<file path="src/rtl/load_use_hazard_unit.sv">
// Load-use / branch-operand stall controller: holds PC and IF/DE, bubbles EX for a counted number of cycles.
// Zero-latency combinational stall outputs; dmem_busy freezes the whole pipe and pauses the stall countdown.
module load_use_hazard_unit #(
    parameter int BR_EX_LOAD_STALL  = 2,
    parameter int BR_M1_LOAD_STALL  = 1,
    parameter int ALU_EX_LOAD_STALL = 1,
    parameter int CNT_W             = 32
) (
    input  logic             clk,
    input  logic             rst,
    input  logic             de_valid,
    input  logic [4:0]       de_rs1,
    input  logic [4:0]       de_rs2,
    input  logic [1:0]       de_use_rs,
    input  logic             de_is_branch,
    input  logic [4:0]       ex_rd,
    input  logic             ex_reg_write,
    input  logic             ex_is_load,
    input  logic [4:0]       m1_rd,
    input  logic             m1_reg_write,
    input  logic             m1_is_load,
    input  logic             dmem_busy,
    input  logic             flush_req,
    output logic             pc_hold,
    output logic             if_de_hold,
    output logic             de_ex_bubble,
    output logic             pipe_freeze,
    output logic             stalled,
    output logic [CNT_W-1:0] stall_cycles
);

    typedef enum logic {RUN, HOLD} state_t;

    localparam logic [1:0] BR_EX_N  = 2'(BR_EX_LOAD_STALL);
    localparam logic [1:0] BR_M1_N  = 2'(BR_M1_LOAD_STALL);
    localparam logic [1:0] ALU_EX_N = 2'(ALU_EX_LOAD_STALL);

    state_t           state;
    logic [1:0]       rem;
    logic [CNT_W-1:0] cnt;
    logic             ex_match;
    logic             m1_match;
    logic [1:0]       need;
    logic             active;

    // x0 is hardwired zero, so a write to it can never create a dependency
    assign ex_match = ex_reg_write && (ex_rd != 5'd0) &&
                      ((de_use_rs[0] && de_rs1 == ex_rd) || (de_use_rs[1] && de_rs2 == ex_rd));
    assign m1_match = m1_reg_write && (m1_rd != 5'd0) &&
                      ((de_use_rs[0] && de_rs1 == m1_rd) || (de_use_rs[1] && de_rs2 == m1_rd));

    always_comb begin
        need = 2'd0;
        if (de_valid) begin
            if (de_is_branch) begin
                if (ex_match && ex_is_load && BR_EX_N > need) need = BR_EX_N;
                if (m1_match && m1_is_load && BR_M1_N > need) need = BR_M1_N;
            end else begin
                if (ex_match && ex_is_load && ALU_EX_N > need) need = ALU_EX_N;
            end
        end
    end

    assign active = !rst && !dmem_busy && !flush_req && (state == HOLD || need != 2'd0);

    assign stalled      = active;
    assign pc_hold      = active;
    assign if_de_hold   = active;
    assign de_ex_bubble = active;
    assign pipe_freeze  = !rst && dmem_busy;
    assign stall_cycles = rst ? '0 : cnt;

    // A frozen cycle leaves state, rem and the counter untouched, so freezes never eat stall cycles
    always_ff @(posedge clk) begin
        if (rst) begin
            state <= RUN;
            rem   <= 2'd0;
            cnt   <= '0;
        end else if (!dmem_busy) begin
            if (active && cnt != '1)
                cnt <= cnt + 1'b1;
            if (flush_req) begin
                state <= RUN;
                rem   <= 2'd0;
            end else if (state == RUN) begin
                if (need != 2'd0) begin
                    rem   <= need - 2'd1;
                    state <= (need > 2'd1) ? HOLD : RUN;
                end
            end else begin
                rem <= rem - 2'd1;
                if (rem == 2'd1)
                    state <= RUN;
            end
        end
    end

endmodule

</file>
<file path="config.mk">
export PLATFORM = ihp-sg13g2
export DESIGN_NAME = load_use_hazard_unit
export DESIGN_NICKNAME = d
export VERILOG_FILES = /design/src/rtl/load_use_hazard_unit.sv
export SDC_FILE = /design/constraint.sdc
export NUM_CORES = 1
export LEC_CHECK = 0
export CORE_MARGIN = 24
export CORE_UTILIZATION = 40
export CTS_BUF_LIST = sg13g2_buf_8 sg13g2_buf_16
export DETAILED_ROUTE_END_ITERATION = 12
export DONT_BUFFER_PORTS = 1
export GPL_TIMING_DRIVEN = 0
export HOLD_SLACK_MARGIN = 0.03
export SLEW_MARGIN = 25
export SYNTH_ARGS = -nofsm -noshare
export SYNTH_HDL_FRONTEND = slang
export SYNTH_SLANG_ARGS = --single-unit
</file>
<file path="constraint.sdc">
create_clock -name clk -period 2 [get_ports clk]
set_input_delay 0.3 -clock clk [delete_from_list [all_inputs] [get_ports clk]]
set_output_delay 0.3 -clock clk [all_outputs]
set_load 0.005 [all_outputs]
</file>
==> results.toml, run 1 <==
[status]
status = "completed"

[routing]
firstDrtPassIters = 4
drc_errors = 0
viasPerCell = 6.102
vias = 2343
ant_nets = 0
drt_iter0_drc = 106
drt-total-wl_um = 10560
detail_route.wl_per_cell_um = 27.51

[floorplan]
die_x_um = 155.4
rows = 27
dieArea_mm2 = 0.02416
io_pins = 69
design.core.area_mm2 = 0.01092
die_h_um = 155.4
initial_core_util = 0.4225
tapCellCount = 0

[setup_path]
worstPathMaxFanout = 8
critPathMaxStageDelay_ps = 210
cp-end-kind = "primary output"
crit_buf_inv = 3
slowest_stage = "nor4_1"
r2r_slack_ps = 190
r2r_cells = 10
crit_top_cell = "buf_1"
worstReg2RegStart = "cnt[3]"
cp_top_family = "simple AND/OR/NAND/NOR gates"
startpoint_type = "primary input"
crit_chain = "xor2_1 -> nor4_1 -> a22oi_1 -> o21ai_1 -> nor2_1 -> buf_2 -> buf_1 -> nor2_2 -> buf_1"
r2r_end = "cnt[0]"
worstPathArrival_ps = 1520
critPathKind = "in -> out"
required_ps = 1700

[synthesis]
syn_area_mm2 = 0.004616
synth-xor-area-share = 0.06604
synth-compound-area-share = 0.08291
synth_cell_types = 33
yosysSeqAreaShare = 0.3715
ys_ff_latch = 35
synth_comb_area_leader = "simple AND/OR/NAND/NOR gates"
synthMuxAreaShare = 0.06683
avgSynthCellArea_um2 = 14.56
yosysWarningCount = 1
synth-simple-area-share = 0.3404
syn_inst = 317

[sta]
finalSetupViolations = 0
drv_slew = 0
finalCritPeriodShare = 0.9114
fmax_ghz = 0.5486
fanout_violations = 0
worst_slack_ps = 177.3
finClkSkew_ps = 2.123
slew_headroom = 0.8797
tightestPinTransition_ps = 301.7
hold_violations = 0
layout_min_cycle_time_ps = 1823
grt_setup_unrepaired = "no"
fin_tns_setup_ps = 0

[final_layout]
fin_area_mm2 = 0.005247
area_delta_synth_final_pct = 13.68
fin_nets = 413
final_layout_size_suffix_gt1_frac = 0.08854
n_antenna_cell = 0
final_cells = 384

[clocking]
clock_latency_ps = 170
cts.path.max_buffers = 2
ctsHoldBuffers = 0
cts_tree = "built"
h-tree-depth = 3
path_clk_slew_ps = 30
cts_root_buffer = "buf_8"
cts_buffers = 9
clock_sinks = 35

[global_route]
grt_start_max_net_pins = 9
grt_pass1_wl_um = 16210
antenna_found_initial = 0
top_usage_layer = "Metal2"
metal2_usage = 0.1408
grt_pass1_vias = 2445
grtUsagemetal3 = 0.1067
overflow = 0
use_metal4 = 0.0003789
track_usage = 0.06111

[power]
leakage_nw = 370.0
ir_worst_vdd_v = 0.001948
power-per-cell-area_mw_per_mm2 = 298.2
power_mw = 1.565

[place]
dp_hpwl_um = 8712
pre_cts_ws_ps = -7.355
gp_congestion = 0.5751
placedCellCount = 362
placed_cell_area_mm2 = 0.004942
portBuffers = 0

[min_path]
whs_endpoint = "state"
min_path_type = "in -> reg"
hold_depth = 3
min-delay-start = "dmem_busy"

[flow_run]
drv_cap = 0
==> Yosys cell counts <==
| master | n | share of area |
|---|---|---|
| nor4_2 | 1 | 0.0047 |
| o21ai_1 | 16 | 0.031 |
| nor3_1 | 10 | 0.020 |
| nor4_1 | 16 | 0.038 |
| and3_1 | 3 | 0.0083 |
| nand2b_1 | 3 | 0.0059 |
| or4_1 | 1 | 0.0031 |
| dfrbpq_1 | 35 | 0.37 |
| a22oi_1 | 4 | 0.0094 |
| nor2b_1 | 23 | 0.045 |
| nand3_1 | 15 | 0.029 |
| and2_1 | 5 | 0.0098 |
| xnor2_1 | 5 | 0.016 |
| a21o_1 | 1 | 0.0028 |
| buf_8 | 2 | 0.010 |
| inv_1 | 21 | 0.025 |
| or3_2 | 7 | 0.022 |
| nor2_1 | 43 | 0.068 |
| nand2_1 | 13 | 0.020 |
| nand3b_1 | 1 | 0.0028 |
| xor2_1 | 16 | 0.050 |
| nand4_1 | 14 | 0.033 |
| dlygate4sd2_1 | 1 | 0.0031 |
| tiehi | 1 | 0.0016 |
| a21oi_1 | 20 | 0.039 |
| nor3_2 | 5 | 0.018 |
| buf_1 | 8 | 0.013 |
| or2_1 | 3 | 0.0059 |
| mux2_1 | 17 | 0.067 |
| and4_2 | 2 | 0.0071 |
| buf_4 | 2 | 0.0063 |
| buf_16 | 1 | 0.0098 |
| buf_2 | 2 | 0.0039 |
==> power breakdown <==
group          internal (mW)  total (mW)  switching, mW
Sequential             0.948       0.948      0.0000624
Clock                  0.337       0.546          0.208
Combinational         0.0300      0.0710         0.0409
Total                   1.32        1.56          0.249
==> worst max-delay path by stage <==
stage                          from         end  depth (start not counted)
after floorplan            ex_rd[0]  if_de_hold                          8
after global placement    de_rs2[3]  if_de_hold                          8
after detailed placement  de_rs2[4]     pc_hold                          9
after CTS                 de_rs2[3]     pc_hold                          9
after global routing      de_rs2[3]     pc_hold                          9
final                     de_rs2[4]  if_de_hold                          9
==> final cells by class <==
| cell class | instances | area [µm²] |
|---|---|---|
| Tie cell | 35 | 254.0 |
| Multi-Input combinational cell | 244 | 2571 |
| Sequential cell | 35 | 1715 |
| Clock inverter | 5 | 27.22 |
| Buffer | 16 | 212.3 |
| Fill cell | 678 | 5677 |
| Inverter | 21 | 114.3 |
| Timing Repair Buffer | 19 | 141.5 |
| Clock buffer | 9 | 212.3 |
==> registers in the layout, summed over array words and instances (netlist names) <==
signal  count
cnt        32
rem         2
state       1
==> worst register-to-register path, delay by kind of cell, from the launching register on <==
family,cells,stage delay (ps)
xor gates and xnor gates,1,140
and+or+nand+nor,4,770
buffers and inverters,4,520
DFF,1,210
AOI/OAI and AO/OA,1,50
==> repair_timing <==
action	in CTS	in global routing
pin swaps	1	3
setup buffers	1	7
resized for setup	0	1
setup endpoints to repair	3	16
==> metrics by stage <==
stage,hold WS [ps],utilization
5_1_grt,240.4,0.4803
4_1_cts,241.0,0.4750
3_5_place_dp,312.2,0.4524
3_3_place_gp,302.6,0.4451
2_1_floorplan,283.4,-
6_report,246.2,0.4803
==> cells in the final DEF, fill, tap and decap left out <==
master,synthesis,routed
nor2_1,43,42
dfrbpq_1,35,35
tiehi,1,35
inv_1,21,26
buf_1,8,25
nor2b_1,23,23
a21oi_1,20,20
mux2_1,17,17
xor2_1,16,16
nor4_1,16,16
o21ai_1,16,16
nand3_1,15,15
nand4_1,14,14
nand2_1,13,13
buf_8,2,11
nor3_1,10,10
or3_2,7,7
xnor2_1,5,5
and2_1,5,5
nor3_2,5,5
a22oi_1,4,4
buf_2,2,4
nand2b_1,3,3
or2_1,3,3
and3_1,3,3
buf_4,2,2
and4_2,2,2
nor4_2,1,1
nor2_2,0,1
buf_16,1,1
dlygate4sd2_1,1,1
nand3b_1,1,1
or4_1,1,1
a21o_1,1,1
==> routing by layer <==
layer | wire length, µm | up-vias
Metal5 | 0 | -
Metal4 | 309 | 0
Metal3 | 5247 | 53
Metal2 | 5004 | 1056
Metal1 | - | 1234
==> cell families (layout without fill, tap and decap cells) <==
kind of cell | after synthesis | after routing
simple gates | 165 | 165
compound gates | 41 | 41
xor+xnor | 21 | 21
buf+inv | 37 | 70
flops | 35 | 35
mux | 17 | 17
other cells | 1 | 35
No activity file was read; power rests on OpenSTA's default activity.
==> run 2: changes to the inputs <==
- PLACE_DENSITY: default -> 0.66
==> run 2 against run 1 <==
Net effect: combinational power is 2% higher; via count rose by 0.17%; highest routed layer is now Metal5; worst hold slack better by 9.9 ps; fmax shrank 1.6%; clock power shrank 1%; critical path type is now reg -> reg; largest cell class unchanged; flip-flop and latch count unchanged; global-route usage rose by 0.19 points; final area hardly changed; worst setup slack worse by 30 ps; register-to-register slack worse by 40 ps.
==> results.toml, run 2 (synthesis results as in run 1) <==
[status]
status = "completed"

[final_layout]
area_delta_synth_final_pct = 13.64
largest_reg_flops = 32
fin_nets = 411
final_cells = 382
final_cell_mix = "nor2_1, dfrbpq_1, tiehi, inv_1, nor2b_1"
n_antenna_cell = 0
fin_area_mm2 = 0.005245
top_register = "cnt"
final_layout_size_suffix_gt1_frac = 0.09686
reg.largest.list = "cnt: 32 flops, rem: 2 flops, state: 1 flops"
mostFrequentLayoutCell = "nor2_1"

[global_route]
grt_pass1_wl_um = 16600
overflow = 0
track_usage = 0.06301
antenna_found_initial = 0
grt_start_max_net_pins = 9
grt_pass1_vias = 2417

[sta]
finalSetupViolations = 0
fmax_ghz = 0.5398
finalCritPeriodShare = 0.9262
drv_slew = 0
tightestPinTransition_ps = 295.9
layout_min_cycle_time_ps = 1852
hold_violations = 0
fin_tns_setup_ps = 0
whs_ps = 256.1
slew_headroom = 0.8820
finClkSkew_ps = 2.832
fanout_violations = 0

[floorplan]
rows = 27
io_pins = 69
initial_core_util = 0.4225
design.core.area_mm2 = 0.01092
tapCellCount = 0
dieArea_mm2 = 0.02416
die_x_um = 155.4
die_h_um = 155.4

[clocking]
cts.path.max_buffers = 2
cts_tree = "built"
clock_latency_ps = 170
h-tree-depth = 3
cts_buffers = 9
cts_root_buffer = "buf_8"
clock_sinks = 35
path_clk_slew_ps = 30

[setup_path]
worstReg2RegStart = "cnt[27]"
worstPathMaxFanout = 8
r2r_end = "cnt[0]"
startpoint_type = "flop"
crit_chain = "and4_2 -> nand4_1 -> buf_2 -> nor3_2 -> nand3_1 -> o21ai_1 -> buf_4 -> buf_8 -> buf_1 -> xnor2_1 -> nor2_1"
r2r_slack_ps = 150
worstPathArrival_ps = 1900
cp-end-kind = "flop"
critPathMaxStageDelay_ps = 230
r2r_cells = 11
required_ps = 2050
slowest_stage = "and4_2"
critPathKind = "reg -> reg"
startpoint = "cnt[27]"
cp-endpoint = "cnt[0]"

[power]
leakage_nw = 372.1
ir_worst_vdd_v = 0.003022
power_mw = 1.560
power-per-cell-area_mw_per_mm2 = 297.5

[routing]
drc_errors = 0
firstDrtPassIters = 4
wl_metal2_um = 5152
vias = 2347
drt-total-wl_um = 10770
detail_route.wl_per_cell_um = 28.20
wl_metal4_um = 361
drt_iter0_drc = 164
wl_metal3_um = 5250
viasPerCell = 6.144
ant_nets = 0

[place]
gp_congestion = 0.5731
placedCellCount = 362
placed_cell_area_mm2 = 0.004942
dp_hpwl_um = 8829
portBuffers = 0

[min_path]
min_path_type = "in -> reg"

[flow_run]
drv_cap = 0
==> run 2: report_power, final <==
part	internal [mW]	total, mW	switching, mW
clock	0.337	0.540	0.202
sequential	0.948	0.948	0.0000611
combinational	0.0301	0.0725	0.0424
total	1.32	1.56	0.245
==> run 2: area by class of cell <==
type | count | area (µm²)
multi-input cells | 244 | 2575
clock inverters | 5 | 27.22
clock buffers | 9 | 212.3
repair buffers | 17 | 136.1
plain buffers | 16 | 212.3
tie cells | 35 | 254.0
fillers | 672 | 5679
inverters | 21 | 114.3
flip-flops and latches | 35 | 1715
==> run 2: through the flow <==
stage / util / setup slack [ps]
final: 0.4802 / 147.5
after detailed placement: 0.4524 / -26.75
after global routing: 0.4802 / -12.49
after CTS: 0.4753 / 51.44
after global placement: 0.4451 / 138.2
after floorplan: - / 416.8
==> run 2: worst min-delay path by stage <==
stage | startpoint | to | cells past startpoint
after floorplan | cnt[22] | cnt[22] | 2
after global placement | cnt[22] | cnt[22] | 2
after detailed placement | cnt[22] | cnt[22] | 2
after CTS | dmem_busy | state | 2
after global routing | dmem_busy | state | 2
final | dmem_busy | state | 3
==> run 2: critical path: cells and delay by family, from the launching register on <==
kind	cells	cell delay, ps
and+or+nand+nor	5	710
buffers and inverters	4	560
DFF	1	220
xor gates and xnor gates	1	150
AOI/OAI and AO/OA	1	90
==> run 2: layer usage <==
layer / track usage / part of all wire
Metal5: 0 / 0.00093
Metal4: 0 / 0.034
Metal3: 0.1114 / 0.49
Metal2: 0.1438 / 0.48
==> run 2: what timing repair did <==
item                       in CTS  in global routing
hold buffers                    0                  0
pin swaps                       1                  4
cloned                          0                  0
gates resized for setup         1                  1
setup endpoints to repair      15                 15
setup buffers                   1                  5
==> run 3: changes to the inputs <==
- PLACE_DENSITY: 0.66 -> 0.68
- clock period: 2 -> 1.5 ns (I/O delays scaled with it)
==> run 3 against run 2 <==
Net effect: the flow now finishes with violations (negative setup slack); worst hold slack got worse by 75 ps; clock skew increased by 1.6 ps; wire length increased by 13%; non-clock buffer count increased by 63; global-route usage increased by 0.25 points; final cell count increased by 16%; sequential power increased by 33%; clock-buffer cell count unchanged; largest cell class unchanged; highest routed layer unchanged.
==> results.toml, run 3 (synthesis results as in run 1) <==
[setup_path]
r2r_end = "cnt[20]"
startpoint = "de_rs2[1]"
r2r_cells = 7
r2r_slack_ps = 60
required_ps = 1270
critPathKind = "in -> out"
startpoint_type = "primary input"
worstReg2RegStart = "cnt[0]"
worstPathArrival_ps = 1290
slowest_stage = "nor4_2"
cp-endpoint = "stalled"
critPathMaxStageDelay_ps = 220
worstPathMaxFanout = 4
crit_chain = "xor2_1 -> nor4_2 -> a22oi_1 -> nor4_2 -> nor2_2 -> buf_2 -> buf_8 -> nor2_2 -> buf_2"
cp-end-kind = "primary output"

[final_layout]
mostFrequentLayoutCell = "buf_1"
fin_nets = 474
largest_reg_flops = 32
final_layout_size_suffix_gt1_frac = 0.1753
top_register = "cnt"
area_delta_synth_final_pct = 30.62
fillers = 613
final_cell_mix = "buf_1, nor2_1, tiehi, dfrbpq_1, inv_1"
reg.largest.list = "cnt: 32 flops, rem: 2 flops, state: 1 flops"
n_antenna_cell = 0
final_core_util = 0.5519

[global_route]
grt_pass1_wl_um = 17620
track_usage = 0.06554
grt_pass1_vias = 2549
antenna_found_initial = 0
overflow = 0
grt_start_max_net_pins = 9

[sta]
hold_violations = 0
fanout_violations = 0
slew_headroom = 0.9142
finalCritPeriodShare = 1.011
fmax_ghz = 0.6594
finClkSkew_ps = 4.401
finalSetupViolations = 4
grt_setup_unrepaired = "yes"
tightestPinTransition_ps = 215.1
whs_ps = 181.0
worst_slack_ps = -16.62
layout_min_cycle_time_ps = 1517
drv_slew = 0

[clocking]
cts_buffers = 9
clock_sinks = 35
cts_root_buffer = "buf_8"
clock_latency_ps = 170
cts.path.max_buffers = 2
path_clk_slew_ps = 30
ctsHoldBuffers = 0
h-tree-depth = 3
cts_tree = "built"

[routing]
drc_errors = 0
detail_route.wl_per_cell_um = 27.26
firstDrtPassIters = 4
wl_metal2_um = 5716
vias = 2695
viasPerCell = 6.056
wl_metal3_um = 5626
ant_nets = 0
wl_metal4_um = 735
drt-total-wl_um = 12130
drt_iter0_drc = 182

[floorplan]
die_h_um = 155.4
initial_core_util = 0.4225
die_x_um = 155.4
design.core.area_mm2 = 0.01092
tapCellCount = 0
rows = 27
io_pins = 69
dieArea_mm2 = 0.02416

[place]
pre_cts_ws_ps = -513.9
portBuffers = 0
dp_hpwl_um = 8697
gp_congestion = 0.5977

[status]
failed_checks = "negative setup slack"
status = "finished, violations left"

[power]
leakage_nw = 334.0
ir_worst_vdd_v = 0.004878
power-per-cell-area_mw_per_mm2 = 349.3

[min_path]
min_path_type = "in -> reg"

[flow_run]
drv_cap = 0
==> run 3: metal layers <==
metal / vias to the layer above / global-route usage / share of wire
Metal5: - / 0 / 0.0044
Metal4: 6 / 0.0005684 / 0.061
Metal3: 110 / 0.1077 / 0.46
Metal2: 1225 / 0.1595 / 0.47
Metal1: 1354 / - / -
==> run 3: critical path: cells and delay by family <==
kind	cells	cell delay (ps)
xor+xnor	1	100
buf+inv	3	280
simple gates	4	550
compound gates	1	120
==> run 3: worst min path at each step <==
stage	start	to	slack (ps)	cells after the start
after global placement	cnt[22]	cnt[22]	300	2
after global routing	dmem_busy	state	180	2
after CTS	dmem_busy	state	170	2
after floorplan	cnt[22]	cnt[22]	280	2
after detailed placement	cnt[22]	cnt[22]	310	2
final	dmem_busy	state	180	2
==> run 3: stage by stage <==
step / std cells / setup TNS [ps] / instance area (µm²) / total power [mW]
2_1_floorplan: 351 / 0 / 4863 / 1.346
3_3_place_gp: 351 / -6166 / 4863 / 1.362
3_5_place_dp: 362 / -11070 / 4942 / 1.370
4_1_cts: 415 / 0 / 5617 / 2.112
5_1_grt: 445 / -1555 / 6029 / 2.174
6_report: 445 / -63.36 / 6029 / 2.106
==> run 3: power by group <==
group          total (mW)  switching, mW  internal (mW)
combinational       0.109         0.0637         0.0458
sequential           1.26      0.0000862           1.26
clock               0.732          0.282          0.450
==> run 3: layout make-up <==
class,instances,area (µm²),share of cell area
flip-flops and latches,35,1724,0.2859
plain buffers,15,208.7,0.03461
tie cells,35,254.0,0.04213
clock buffers,9,212.3,0.03521
multi-input cells,244,2743,0.4550
repair buffers,81,742.1,0.1231
inverters,21,117.9,0.01956
clock inverters,5,27.22,0.004514
==> run 3: timing repair <==
item,4_1_cts,5_1_grt
gates resized for setup,27,27
gates cloned,0,0
endpoints found under the setup margin,34,45
setup buffers,40,37
pin swaps,16,28
